--- src/rtl/branch_predict_ctrl.sv ---
// Branch prediction sequencer: 2-bit counters gate BTB hits in IF, EX resolution trains
// the counters, drives BTB writes and runs the redirect/flush sequence on mispredicts.
module branch_predict_ctrl #(
   parameter int WIDTH_DATA_LENGTH = 32,
   parameter int WIDTH_ENTRY_LENTH = 3,
   parameter int FLUSH_CYCLES      = 2,
   parameter int CNT_WIDTH         = 16
) (
   input  logic                              clk,
   input  logic                              rst_n,
   input  logic [WIDTH_DATA_LENGTH-1:0]      PC,
   input  logic                              Hit,
   input  logic [WIDTH_DATA_LENGTH-1:0]      Target_Add,
   input  logic                              Stall_Detected,
   input  logic                              Ex_Valid,
   input  logic                              Ex_Is_Branch,
   input  logic                              Ex_Taken,
   input  logic [WIDTH_DATA_LENGTH-1:0]      PC_Ex,
   input  logic [WIDTH_DATA_LENGTH-1:0]      PC_ALU,
   input  logic                              Ex_Pred_Taken,
   input  logic [WIDTH_DATA_LENGTH-1:0]      Ex_Pred_Target,
   output logic                              Pred_Taken,
   output logic [WIDTH_DATA_LENGTH-1:0]      Pred_Target,
   output logic [WIDTH_DATA_LENGTH-1:0]      Next_PC,
   output logic                              Flush,
   output logic                              Btb_Wr,
   output logic [WIDTH_DATA_LENGTH-1:0]      Btb_Wr_PC,
   output logic [WIDTH_DATA_LENGTH-1:0]      Btb_Wr_Target,
   output logic [CNT_WIDTH-1:0]              Mispredict_Cnt,
   output logic [1:0]                        dbg_state,
   output logic [2*(1<<WIDTH_ENTRY_LENTH)-1:0] dbg_ctr
);

   localparam int DEPTH      = 1 << WIDTH_ENTRY_LENTH;
   localparam int DW         = (FLUSH_CYCLES > 2) ? $clog2(FLUSH_CYCLES) : 1;
   localparam int DRAIN_LOAD = (FLUSH_CYCLES > 1) ? FLUSH_CYCLES - 2 : 0;

   typedef enum logic [1:0] {
      ST_RUN      = 2'd0,
      ST_REDIRECT = 2'd1,
      ST_DRAIN    = 2'd2
   } state_t;

   state_t                         state;
   logic [1:0]                     ctr [DEPTH];
   logic [DW-1:0]                  drain_cnt;
   logic [WIDTH_DATA_LENGTH-1:0]   redirect_pc;

   logic [WIDTH_ENTRY_LENTH-1:0]   idx_if;
   logic [WIDTH_ENTRY_LENTH-1:0]   idx_ex;
   logic                           res;
   logic                           tgt_mismatch;
   logic                           mis;
   logic                           btb_req;

   assign idx_if = PC[WIDTH_ENTRY_LENTH+1:2];
   assign idx_ex = PC_Ex[WIDTH_ENTRY_LENTH+1:2];

   // Prediction reads the counter before any same-cycle EX update lands.
   always_comb begin
      Pred_Taken  = Hit & ctr[idx_if][1];
      Pred_Target = Target_Add;
      if (state == ST_REDIRECT)
         Next_PC = redirect_pc;
      else if (Pred_Taken)
         Next_PC = Target_Add;
      else
         Next_PC = PC + WIDTH_DATA_LENGTH'(4);
   end

   always_comb begin
      res          = Ex_Valid & Ex_Is_Branch & ~Stall_Detected & (state == ST_RUN);
      tgt_mismatch = (PC_ALU != Ex_Pred_Target);
      mis          = res & ((Ex_Taken != Ex_Pred_Taken) | (Ex_Taken & Ex_Pred_Taken & tgt_mismatch));
      btb_req      = res & Ex_Taken & (~Ex_Pred_Taken | tgt_mismatch);
   end

   always_comb begin
      dbg_state = state;
      dbg_ctr   = '0;
      for (int i = 0; i < DEPTH; i++)
         dbg_ctr[2*i +: 2] = ctr[i];
   end

   always_ff @(posedge clk) begin
      if (!rst_n) begin
         state          <= ST_RUN;
         drain_cnt      <= '0;
         redirect_pc    <= '0;
         Flush          <= 1'b0;
         Btb_Wr         <= 1'b0;
         Btb_Wr_PC      <= '0;
         Btb_Wr_Target  <= '0;
         Mispredict_Cnt <= '0;
         for (int i = 0; i < DEPTH; i++)
            ctr[i] <= 2'b01;
      end else begin
         // The write pulse is a single cycle even if the pipeline stalls behind it.
         Btb_Wr <= btb_req;
         if (btb_req) begin
            Btb_Wr_PC     <= PC_Ex;
            Btb_Wr_Target <= PC_ALU;
         end

         if (!Stall_Detected) begin
            if (res) begin
               if (Ex_Taken) begin
                  if (ctr[idx_ex] != 2'b11)
                     ctr[idx_ex] <= ctr[idx_ex] + 2'd1;
               end else begin
                  if (ctr[idx_ex] != 2'b00)
                     ctr[idx_ex] <= ctr[idx_ex] - 2'd1;
               end
            end

            if (mis && (Mispredict_Cnt != {CNT_WIDTH{1'b1}}))
               Mispredict_Cnt <= Mispredict_Cnt + CNT_WIDTH'(1);

            case (state)
               ST_RUN: begin
                  if (mis) begin
                     state       <= ST_REDIRECT;
                     Flush       <= 1'b1;
                     redirect_pc <= Ex_Taken ? PC_ALU : PC_Ex + WIDTH_DATA_LENGTH'(4);
                  end
               end
               ST_REDIRECT: begin
                  if (FLUSH_CYCLES > 1) begin
                     state     <= ST_DRAIN;
                     drain_cnt <= DW'(DRAIN_LOAD);
                  end else begin
                     state <= ST_RUN;
                     Flush <= 1'b0;
                  end
               end
               ST_DRAIN: begin
                  if (drain_cnt == '0) begin
                     state <= ST_RUN;
                     Flush <= 1'b0;
                  end else begin
                     drain_cnt <= drain_cnt - DW'(1);
                  end
               end
               default: begin
                  state <= ST_RUN;
                  Flush <= 1'b0;
               end
            endcase
         end
      end
   end

endmodule

--- config.mk ---
export PLATFORM = asap7
export DESIGN_NAME = branch_predict_ctrl
export DESIGN_NICKNAME = d
export VERILOG_FILES = /design/src/rtl/branch_predict_ctrl.sv
export SDC_FILE = /design/constraint.sdc
export NUM_CORES = 1
export LEC_CHECK = 0
export BUFFER_PORTS_ARGS = -buffer_cell BUFx2_ASAP7_75t_R
export CAP_MARGIN = 20
export CORE_MARGIN = 1.5
export CORE_UTILIZATION = 50
export CORNER = BC
export DETAILED_ROUTE_END_ITERATION = 7
export PLACE_DENSITY = 0.8
export SETUP_SLACK_MARGIN = 2.0
export SKIP_LAST_GASP = 1
export SYNTH_ARGS = -nofsm -noshare
export SYNTH_HDL_FRONTEND = slang
export SYNTH_SLANG_ARGS = --single-unit
--- constraint.sdc ---
# times in ps, capacitances in fF
create_clock -name clk -period 240 [get_ports clk]
set_input_delay 12 -clock clk [delete_from_list [all_inputs] [get_ports clk]]
set_output_delay 12 -clock clk [all_outputs]
set_load 5 [all_outputs]
==> metrics.csv, run 1 <==
stage,metric,value,unit
power,ir_drop,5.08,mV
cells_and_area,diodes,0,
synthesis,synthArstFlopShare,0,%
detailed_routing,wire_per_inst,2.73,µm
clocking,cts_sinks,132,
worst_hold_path,min_to,Btb_Wr_Target[9],
detailed_routing,wl_m3,2530,µm
synthesis,synth-seq-cells,132,
detailed_routing,drc,0,
grt,grt_pass1_wl,7620,µm
worst_setup_path,worstSetupEndpointType,primary output,
place,dp_cells,1731,
worst_setup_path,regToRegSetupSlack,7,ps
detailed_routing,via_per_inst,7.97,
detailed_routing,dr.first_iter.drc_count,391,
clocking,h-tree-depth,4,
timing,setup_violations,32,
timing,hold_viol_final,0,
timing,relSlewSlack,70.4,%
detailed_routing,wirelength,5170,µm
synthesis,ys_seq_area_share,23.4,%
place,gp_congestion,0.626,
timing,worstMarginPinSlew,94.8,ps
synthesis,synth.distinct_cells,41,
clocking,clk_latency,65,ps
worst_setup_path,cp_data_required_time,228,ps
worst_setup_path,slowest_delay,38,ps
synthesis,synthFlopType,DFFHQNx1,
status,failed_checks,setup timing,
detailed_routing,vias,15100,
clocking,cts_tree,built,
cells_and_area,fin_cells,1892,
synthesis,postSynthAreaPerCell,0.125,µm²
place,dpl.hpwl,4030,µm
floorplan,core,322,µm²
worst_setup_path,crit_buf_inv,4,
timing,fin_crit_sh,118,%
power,p_per_area,12500,mW/mm²
worst_setup_path,timing.rr.end,Mispredict_Cnt[9],
place,port-buffer-count,332,
detailed_routing,wl_m4,705,µm
detailed_routing,firstDrtPassIters,5,
floorplan,rows,66,
floorplan,die-area,448,µm²
worst_hold_path,hp-class,in -> reg,
floorplan,die_y,21.2,µm
worst_setup_path,crit_family,compound AO/OA/AOI/OAI gates,
synthesis,netlist_instances,1322,
worst_setup_path,crit_type,reg -> out,
cells_and_area,layout-drive-gt1-share,58.2,%
cells_and_area,fin_util,64.9,%
detailed_routing,wl_m2,1730,µm
worst_setup_path,r2r-start,Mispredict_Cnt[4],
worst_setup_path,crit_cells,9,
power,total_power,0.00262,W
power,p_leak,142,nW
floorplan,die_x,21.2,µm
floorplan,ios,333,
worst_setup_path,startpoint_type,register,
cells_and_area,syn_to_final_growth,26.9,%
synthesis,yosysWarnings,1,
synthesis,synth_nets,1490,
timing,clock_skew,5.17,ps
worst_setup_path,crit_fanout,8,
worst_hold_path,holdPathStages,4,
cells_and_area,final_cell_mix,"415 x BUFx2, 149 x OA211x2, 149 x INVx1, 131 x DFFHQNx1, 84 x BUFx3",
job,cap_violations,0,
worst_setup_path,cp_cell_sequence,INVx1 -> OA211x2 -> OA21x2 -> OAI21x1 -> BUFx3 -> BUFx6f -> OR3x1 -> OA211x2 -> BUFx6f,
clocking,clk_path_buf_depth,2,
detailed_routing,ant_nets,0,
grt,grt_usage,13.3,%
grt,grt_pass1_vias,13300,
grt,grt_max_degree,46,
timing,rsz0062_at_grt,yes,
clocking,cts_buffers,17,
worst_setup_path,slowest_stage,DFFHQNx1,
timing,drv_slew,0,
floorplan,start_util,51.1,%
cells_and_area,fin_nets,1916,
timing,setup_slack,-42.7,ps
synthesis,synth_area,165,µm²
clocking,cts_root_buffer,BUFx4,
grt,grt_overflow_total,0,
timing,clock.fmax,3540,MHz
status,status,"complete, but fails checks",
timing,fin_crit,283,ps
cells_and_area,final_common_cell,BUFx2,
worst_hold_path,hold_start,PC_ALU[9],
worst_setup_path,crit_arrival,271,ps
worst_setup_path,reg2reg_depth,7,
clocking,clkTransAtPathRegs,12,ps
[cell type report]
type                    count  area (µm²)
fillers                  1514         113
multi-input cells         894         109
repair buffers            550        45.2
flip-flops and latches    132        38.5
inverters                 153        6.79
clock buffers              27        5.35
well taps                 132        3.85
clock inverters             4       0.321
[cell families (layout without fill, tap and decap cells)]
| logic type | after synthesis | count (layout) | synth area share, % |
|---|---|---|---|
| compound gates | 457 | 457 | 38.6 |
| xor+xnor | 66 | 66 | 6.42 |
| buf+inv | 296 | 734 | 10.6 |
| flops | 132 | 132 | 23.4 |
| simple gates | 371 | 371 | 21.1 |
[registers in the layout, indices dropped and copies added, names as in the netlist]
register and cells:
Flush 1, Btb_Wr_Target 32, dbg_state 2, redirect_pc 32
Btb_Wr 1, Mispredict_Cnt 16, ctr 16, Btb_Wr_PC 32
[how the worst max path moves through the flow]
| stage | from | end |
|---|---|---|
| floorplan | Mispredict_Cnt[3] | Mispredict_Cnt[9] |
| global route | ctr[2][1] | Next_PC[31] |
| global placement | Mispredict_Cnt[8] | Mispredict_Cnt[0] |
| finish | ctr[2][1] | Next_PC[29] |
| CTS | ctr[1][1] | Next_PC[31] |
| detailed placement | Mispredict_Cnt[8] | Mispredict_Cnt[0] |
[through the flow]
step	hold slack [ps]	area, µm²	worst slack [ps]	setup TNS (ps)
after CTS	0.0193	207	-45.5	-1231
after global routing	-0.0506	209	-51.4	-1469
final	1.40	209	-42.7	-1189
after detailed placement	37.4	191	3.00	0
after floorplan	17.4	165	-1.17	-3.25
after global placement	37.3	191	5.09	0
[where the power goes]
| part | internal [W] | total (W) | switching [W] |
|---|---|---|---|
| Sequential | 0.000868 | 0.000882 | 0.0000130 |
| Clock | 0.000629 | 0.000986 | 0.000357 |
| Combinational | 0.000372 | 0.000754 | 0.000383 |
[cells in the mapped netlist, types with 6 or more instances]
library cell | instances | share of area [%]
AO31x2 | 15 | 2.1
OA21x2 | 43 | 2.7
AND5x1 | 14 | 0.99
NOR2x1 | 53 | 2.8
BUFx3 | 11 | 0.58
OAI21x1 | 10 | 0.71
OA211x2 | 149 | 11
AND3x1 | 43 | 2.3
NAND3x1 | 6 | 0.58
OR4x1 | 22 | 1.4
AO22x1 | 11 | 0.88
AND4x1 | 41 | 2.5
NAND2x1 | 73 | 3.9
OA31x2 | 9 | 1.2
AND2x2 | 49 | 2.6
AOI211x1 | 31 | 3.3
AOI21x1 | 15 | 1.1
XNOR2x2 | 40 | 3.9
OR3x1 | 29 | 1.5
OAI22x1 | 9 | 0.80
INVx1 | 152 | 4.0
AO21x1 | 77 | 4.1
AO211x2 | 64 | 9.1
BUFx2 | 130 | 5.8
OR2x2 | 31 | 1.6
XOR2x2 | 26 | 2.5
DFFHQNx1 | 132 | 23
[worst reg2reg max path, delay by kind of cell (launching register included)]
kind,cells,stage delay [ps]
and+or+nand+nor,3,103
DFF,1,42
buffers and inverters,1,17
AOI/OAI and AO/OA,3,64
[timing repair]
item | 4_1_cts | 5_1_grt
cloned | 2 | 1
resized for setup | 90 | 15
hold endpoints to repair | 74 | 16
setup buffers | 7 | 6
pin swaps | 15 | 13
hold buffers | 98 | 16
endpoints found under the setup margin | 33 | 40
[metal layers]
layer,part of all wire [%],track usage [%]
M2,34,28.6
M5,3.9,3.61
M6,0,0
M7,0,0
M3,49,26.9
M4,14,5.30
Power figures use the tool's default switching activity.
==> run 2, diff against run 1 <==
Settings changed: SETUP_SLACK_MARGIN 2.0 to default.
==> run 2 against run 1 <==
Compared with the run above:
- the flow still finishes with violations (setup timing)
- design area is the same
- clock power is essentially flat
- core utilization is the same
- combinational power is essentially flat
- die area is the same
- via count is essentially flat
- first-iteration DRC count grew 7.7%
- global-route usage is the same
- sequential power is essentially flat
- hold slack gained 0.33 ps
- final cell count is the same
==> metrics.csv, run 2 (same netlist as run 1, synthesis figures left out) <==
stage,metric,value,unit,change
timing,setup_slack,-42.9,ps,-0.203 ps
worst_setup_path,timing.rr.end,Mispredict_Cnt[9],,
detailed_routing,wire_per_inst,2.73,µm,unchanged
floorplan,start_util,51.1,%,unchanged
detailed_routing,vias,15100,,-0.053%
clocking,clk_path_buf_depth,2,,unchanged
worst_setup_path,crit_fanout,8,,unchanged
clocking,clk_latency,66,ps,+2 ps
job,cap_violations,0,,unchanged
clocking,clkTransAtPathRegs,12,ps,about the same
clocking,cts_tree,built,,
cells_and_area,fin_nets,1916,,unchanged
cells_and_area,seqCellArea,38.5,µm²,unchanged
timing,fin_crit,283,ps,+0.203 ps
cells_and_area,largestRegisters,"Btb_Wr_PC x32, Btb_Wr_Target x32, redirect_pc x32",,
detailed_routing,ant_nets,0,,unchanged
timing,rsz0062_at_grt,yes,,
clocking,cts_sinks,132,,unchanged
cells_and_area,final_cell_mix,"415 x BUFx2, 149 x OA211x2, 149 x INVx1, 131 x DFFHQNx1, 84 x BUFx3",,
worst_setup_path,regToRegSetupSlack,8,ps,about the same
place,pre_cts_ws,3.00,ps,unchanged
place,dpl.hpwl,4030,µm,unchanged
cells_and_area,final_common_cell,BUFx2,,
worst_setup_path,startpoint_type,register,,
grt,grt_overflow_total,0,,unchanged
floorplan,die_x,21.2,µm,unchanged
cells_and_area,nFillCells,1513,,-0.066%
grt,grt_pass1_wl,7620,µm,unchanged
worst_setup_path,reg2reg_depth,7,,unchanged
worst_setup_path,crit_buf_inv,4,,unchanged
grt,grt_pass1_vias,13300,,unchanged
timing,setup_violations,32,,unchanged
detailed_routing,wirelength,5170,µm,unchanged
timing,clock.fmax,3530,MHz,about the same
worst_setup_path,crit_family,compound AO/OA/AOI/OAI gates,,
timing,clock_skew,5.31,ps,+0.135 ps
worst_setup_path,worstSetupEndpointType,primary output,,
worst_setup_path,crit_cells,9,,unchanged
worst_setup_path,cp_cell_sequence,INVx1 -> OA211x2 -> OA21x2 -> OAI21x1 -> BUFx3 -> BUFx6f -> OR3x1 -> OA211x2 -> BUFx6f,,
detailed_routing,via_per_inst,7.97,,about the same
worst_setup_path,cp_data_required_time,228,ps,about the same
grt,grt_max_degree,46,,unchanged
power,p_per_area,12500,mW/mm²,about the same
cells_and_area,fin_cells,1892,,unchanged
power,ir_drop,5.06,mV,-0.31%
floorplan,rows,66,,unchanged
detailed_routing,drc,0,,unchanged
detailed_routing,dr.first_iter.drc_count,421,,+7.7%
timing,drv_slew,0,,unchanged
timing,relSlewSlack,70.9,%,+0.56 points
worst_setup_path,crit_type,reg -> out,,
floorplan,die_y,21.2,µm,unchanged
detailed_routing,firstDrtPassIters,4,,-1
clocking,cts_root_buffer,BUFx4,,
timing,worstMarginPinSlew,93.0,ps,-1.79 ps
timing,hold_viol_final,0,,unchanged
timing,hold_ws,1.73,ps,+0.328 ps
worst_setup_path,slowest_stage,DFFHQNx1,,
floorplan,die-area,448,µm²,unchanged
cells_and_area,layout-drive-gt1-share,58.2,%,unchanged
floorplan,ios,333,,unchanged
clocking,cts_buffers,17,,unchanged
worst_hold_path,hp-class,in -> reg,,
place,port-buffer-count,332,,unchanged
grt,grt_usage,13.3,%,unchanged
worst_setup_path,slowest_delay,38,ps,about the same
worst_setup_path,crit_path_start,ctr[2][1],,
worst_setup_path,r2r-start,Mispredict_Cnt[4],,
place,gp_congestion,0.626,,unchanged
place,dp_cells,1731,,unchanged
worst_setup_path,crit_arrival,271,ps,about the same
worst_setup_path,critPathCapture,Next_PC[29],,
cells_and_area,multi_input_comb_area,109,µm²,unchanged
cells_and_area,diodes,0,,unchanged
power,p_leak,142,nW,unchanged
status,failed_checks,setup timing,,
status,status,"complete, but fails checks",,
power,total_power,0.00262,W,about the same
floorplan,core,322,µm²,unchanged
clocking,h-tree-depth,4,,unchanged
cells_and_area,syn_to_final_growth,26.9,%,unchanged
timing,fin_crit_sh,118,%,about the same
==> run 2: cell counts in the layout (fill, tap and decap cells not counted) <==
Identical to the previous run, type by type.
==> run 2: through the flow <==
stage	utilization [%]	area, µm²	TNS, ps
2_1_floorplan	-	165	-3.25
3_3_place_gp	59.3	191	0
3_5_place_dp	59.3	191	0
4_1_cts	64.2	207	-1227
5_1_grt	64.9	209	-1472
6_report	64.9	209	-1201
==> run 2: routing by layer <==
| metal | track usage [%] | vias to the layer above | routed length (µm) |
|---|---|---|---|
| M1 | - | 5577 | - |
| M2 | 28.6 | 7996 | 1740 |
| M3 | 26.9 | 1289 | 2520 |
| M4 | 5.30 | 210 | 700 |
| M5 | 3.61 | 6 | 204 |
| M6 | 0 | 0 | 0 |
| M7 | 0 | - | 0 |
==> run 2: cell type report <==
| type | instances | share of cell area, % |
|---|---|---|
| Inverter | 153 | 3.25 |
| Tap cell | 132 | 1.84 |
| Clock inverter | 4 | 0.153 |
| Clock buffer | 27 | 2.56 |
| Timing Repair Buffer | 550 | 21.6 |
| Multi-Input combinational cell | 894 | 52.2 |
| Sequential cell | 132 | 18.4 |
==> run 2: how the worst min path moves through the flow <==
stage / slack, ps / startpoint / depth (start not counted) / end
3_5_place_dp: 37 / Flush / 1 / Flush
4_1_cts: 0.02 / PC_Ex[22] / 4 / Btb_Wr_PC[22]
6_report: 2 / PC_ALU[9] / 4 / Btb_Wr_Target[9]
5_1_grt: -0.05 / PC_ALU[9] / 4 / Btb_Wr_Target[9]
2_1_floorplan: 17 / Stall_Detected / 2 / Flush
3_3_place_gp: 37 / Flush / 1 / Flush
==> run 2: what timing repair did <==
action	in CTS	in global routing
pin swaps	15	13
hold endpoints to repair	74	16
setup buffers	7	6
resized for setup	89	16
endpoints found under the setup margin	33	38
hold buffers	98	16
gates cloned	2	1
==> run 2: tightest hold or removal path: stages <==
cell and delay [ps]:
BUFx2 11, BUFx2 18, AO211x2 15, OA211x2 23
==> run 2: power by group <==
| group | switching (W) | internal [W] |
|---|---|---|
| clock | 0.000357 | 0.000629 |
| combinational | 0.000383 | 0.000372 |
| sequential | 0.0000130 | 0.000868 |
| total | 0.000753 | 0.00187 |
==> run 3, diff against run 2 <==
Settings changed: CTS_CLUSTER_DIAMETER from default to 30, PLACE_DENSITY 0.8 to default, PLACE_DENSITY_LB_ADDON from default to 0.08.
==> run 3 against run 2 <==
Compared with the run above:
- the flow still finishes with violations (setup timing)
- sequential share of layout area fell by 0.12 points
- non-clock buffer count increased by 14
- die area did not move
- global-route usage fell by 0.071 points
==> metrics.csv, run 3 (same netlist as run 1, synthesis figures left out) <==
stage,metric,value,unit,change
timing,setup_slack,-37.1,ps,+5.86 ps
worst_setup_path,slowest_delay,42,ps,+4 ps
worst_setup_path,regToRegSetupSlack,5,ps,-3 ps
floorplan,die_y,21.2,µm,unchanged
grt,grt_usage,13.2,%,-0.071 points
power,ir_drop,5.23,mV,+3.4%
timing,fin_crit_sh,115,%,-2.4 points
timing,clock_skew,4.37,ps,-0.936 ps
worst_setup_path,worstSetupEndpointType,primary output,,
power,total_power,0.00262,W,about the same
worst_setup_path,cp_cell_sequence,NAND2x1 -> OA211x2 -> OA21x2 -> OAI21x1 -> BUFx6f -> BUFx6f -> OR3x1 -> OA211x2 -> BUFx6f,,
grt,grt_overflow_total,0,,unchanged
grt,grt_pass1_wl,7550,µm,-0.83%
floorplan,ios,333,,unchanged
worst_setup_path,reg2reg_depth,7,,unchanged
floorplan,core,322,µm²,unchanged
place,pre_cts_ws,3.18,ps,+0.177 ps
clocking,clk_latency,64,ps,-2 ps
clocking,cts_sinks,132,,unchanged
detailed_routing,dr.first_iter.drc_count,309,,-27%
detailed_routing,wl_m4,527,µm,-25%
timing,setup_violations,32,,unchanged
clocking,cts_tree,built,,
grt,grt_pass1_vias,13700,,+3.0%
detailed_routing,drc,0,,unchanged
floorplan,rows,66,,unchanged
timing,fin_crit,277,ps,-5.86 ps
cells_and_area,layout-drive-gt1-share,58.6,%,+0.32 points
worst_hold_path,holdPathStages,4,,unchanged
worst_setup_path,startpoint_type,register,,
floorplan,die_x,21.2,µm,unchanged
worst_setup_path,crit_family,compound AO/OA/AOI/OAI gates,,
timing,relSlewSlack,64.9,%,-6.1 points
worst_setup_path,cp_common_cell,BUFx6f,,
floorplan,die-area,448,µm²,unchanged
worst_setup_path,timing.rr.end,Mispredict_Cnt[4],,
cells_and_area,final_common_cell,BUFx2,,
detailed_routing,firstDrtPassIters,4,,unchanged
worst_setup_path,crit_arrival,265,ps,-6 ps
detailed_routing,wl_m3,2420,µm,-4.2%
detailed_routing,vias,14900,,-1.1%
detailed_routing,via_per_inst,7.81,,-2.0%
detailed_routing,highest_layer,M5,,
grt,grt_max_degree,61,,+33%
cells_and_area,largestRegisters,"Btb_Wr_PC x32, Btb_Wr_Target x32, redirect_pc x32",,
worst_setup_path,r2r-start,Mispredict_Cnt[9],,
timing,hold_viol_final,0,,unchanged
worst_setup_path,crit_type,reg -> out,,
place,dpl.hpwl,3980,µm,-1.2%
timing,drv_slew,0,,unchanged
floorplan,start_util,51.1,%,unchanged
detailed_routing,wl_m2,1820,µm,+4.5%
detailed_routing,wirelength,5070,µm,-1.8%
cells_and_area,final_cell_mix,"429 x BUFx2, 149 x OA211x2, 149 x INVx1, 132 x DFFHQNx1, 79 x BUFx3",,
place,port-buffer-count,332,,unchanged
timing,rsz0062_at_grt,yes,,
power,p_per_area,12500,mW/mm²,-0.55%
timing,worstMarginPinSlew,112,ps,+19.4 ps
cells_and_area,syn_to_final_growth,27.7,%,
power,p_leak,143,nW,+0.88%
cells_and_area,fin_nets,1931,,+0.78%
timing,hold_ws,3.67,ps,+1.94 ps
place,gp_congestion,0.592,,-5.4%
status,status,"complete, but fails checks",,
cells_and_area,diodes,0,,unchanged
clocking,cts_root_buffer,BUFx4,,
worst_hold_path,min_to,Btb_Wr_PC[20],,
detailed_routing,ant_nets,0,,unchanged
timing,clock.fmax,3610,MHz,+2.1%
worst_hold_path,hp-class,in -> reg,,
detailed_routing,wire_per_inst,2.66,µm,-2.6%
worst_setup_path,slowest_stage,DFFHQNx1,,
cells_and_area,fin_util,65.3,%,+0.41 points
clocking,clk_path_buf_depth,2,,unchanged
clocking,h-tree-depth,4,,unchanged
job,cap_violations,0,,unchanged
worst_setup_path,cp_data_required_time,228,ps,about the same
worst_setup_path,crit_buf_inv,3,,-1
worst_setup_path,crit_fanout,8,,unchanged
worst_hold_path,hold_start,PC_Ex[20],,
clocking,cts_buffers,17,,unchanged
clocking,clkTransAtPathRegs,14,ps,+2 ps
status,failed_checks,setup timing,,
-- run 3: cell types whose count changed in the layout (fill, tap and decap cells not counted), sizes merged --
cell | previous run | this run
BUF | 577 | 588
INV | 157 | 161
NAND2 | 73 | 74
-- run 3: final cells by class --
cell class	count	area (µm²)
Inverter	153	6.75
Clock buffer	24	5.13
Multi-Input combinational cell	895	109
Tap cell	132	3.85
Clock inverter	8	0.671
Timing Repair Buffer	564	46.3
Sequential cell	132	38.5
Fill cell	1796	112
-- run 3: where the power goes --
part,leakage [nW],switching (W),internal (W)
clock network,5.43,0.000378,0.000622
registers,21.4,0.0000129,0.000868
logic,116,0.000378,0.000365
total,143,0.000769,0.00185
-- run 3: per-stage QoR --
step | instance area, µm² | std cells | TNS, ps
floorplan | 165 | 1322 | -3.25
global placement | 192 | 1739 | 0
detailed placement | 192 | 1739 | 0
CTS | 210 | 1905 | -1097
global route | 210 | 1908 | -1367
finish | 210 | 1908 | -1067
-- run 3: repair_timing --
action | CTS | global route
setup buffers | 9 | 1
cloned | 3 | 0
gates resized for setup | 80 | 2
endpoints found under the hold margin | 73 | 2
hold buffers | 122 | 2
endpoints found under the setup margin | 33 | 33
pin swaps | 11 | 2
-- run 3: how the worst max path moves through the flow --
stage | from | cells after the start | endpoint
after floorplan | Mispredict_Cnt[3] | 8 | Mispredict_Cnt[9]
after global placement | PC[4] | 9 | Next_PC[25]
after detailed placement | PC[4] | 9 | Next_PC[25]
after CTS | ctr[3][1] | 9 | Next_PC[22]
after global routing | ctr[3][1] | 9 | Next_PC[27]
final | ctr[5][1] | 9 | Next_PC[22]
-- run 3: routing by layer --
metal	up-vias	global-route usage [%]
M3	1035	26.5
M4	249	3.94
M1	5609	-
M7	-	0
M2	8013	28.5
M6	0	0
M5	0	5.37
-- run 3: tightest hold or removal path, cell delays in order --
cell	delay (ps)
BUFx2	11
BUFx2	19
AO211x2	15
OA211x2	23
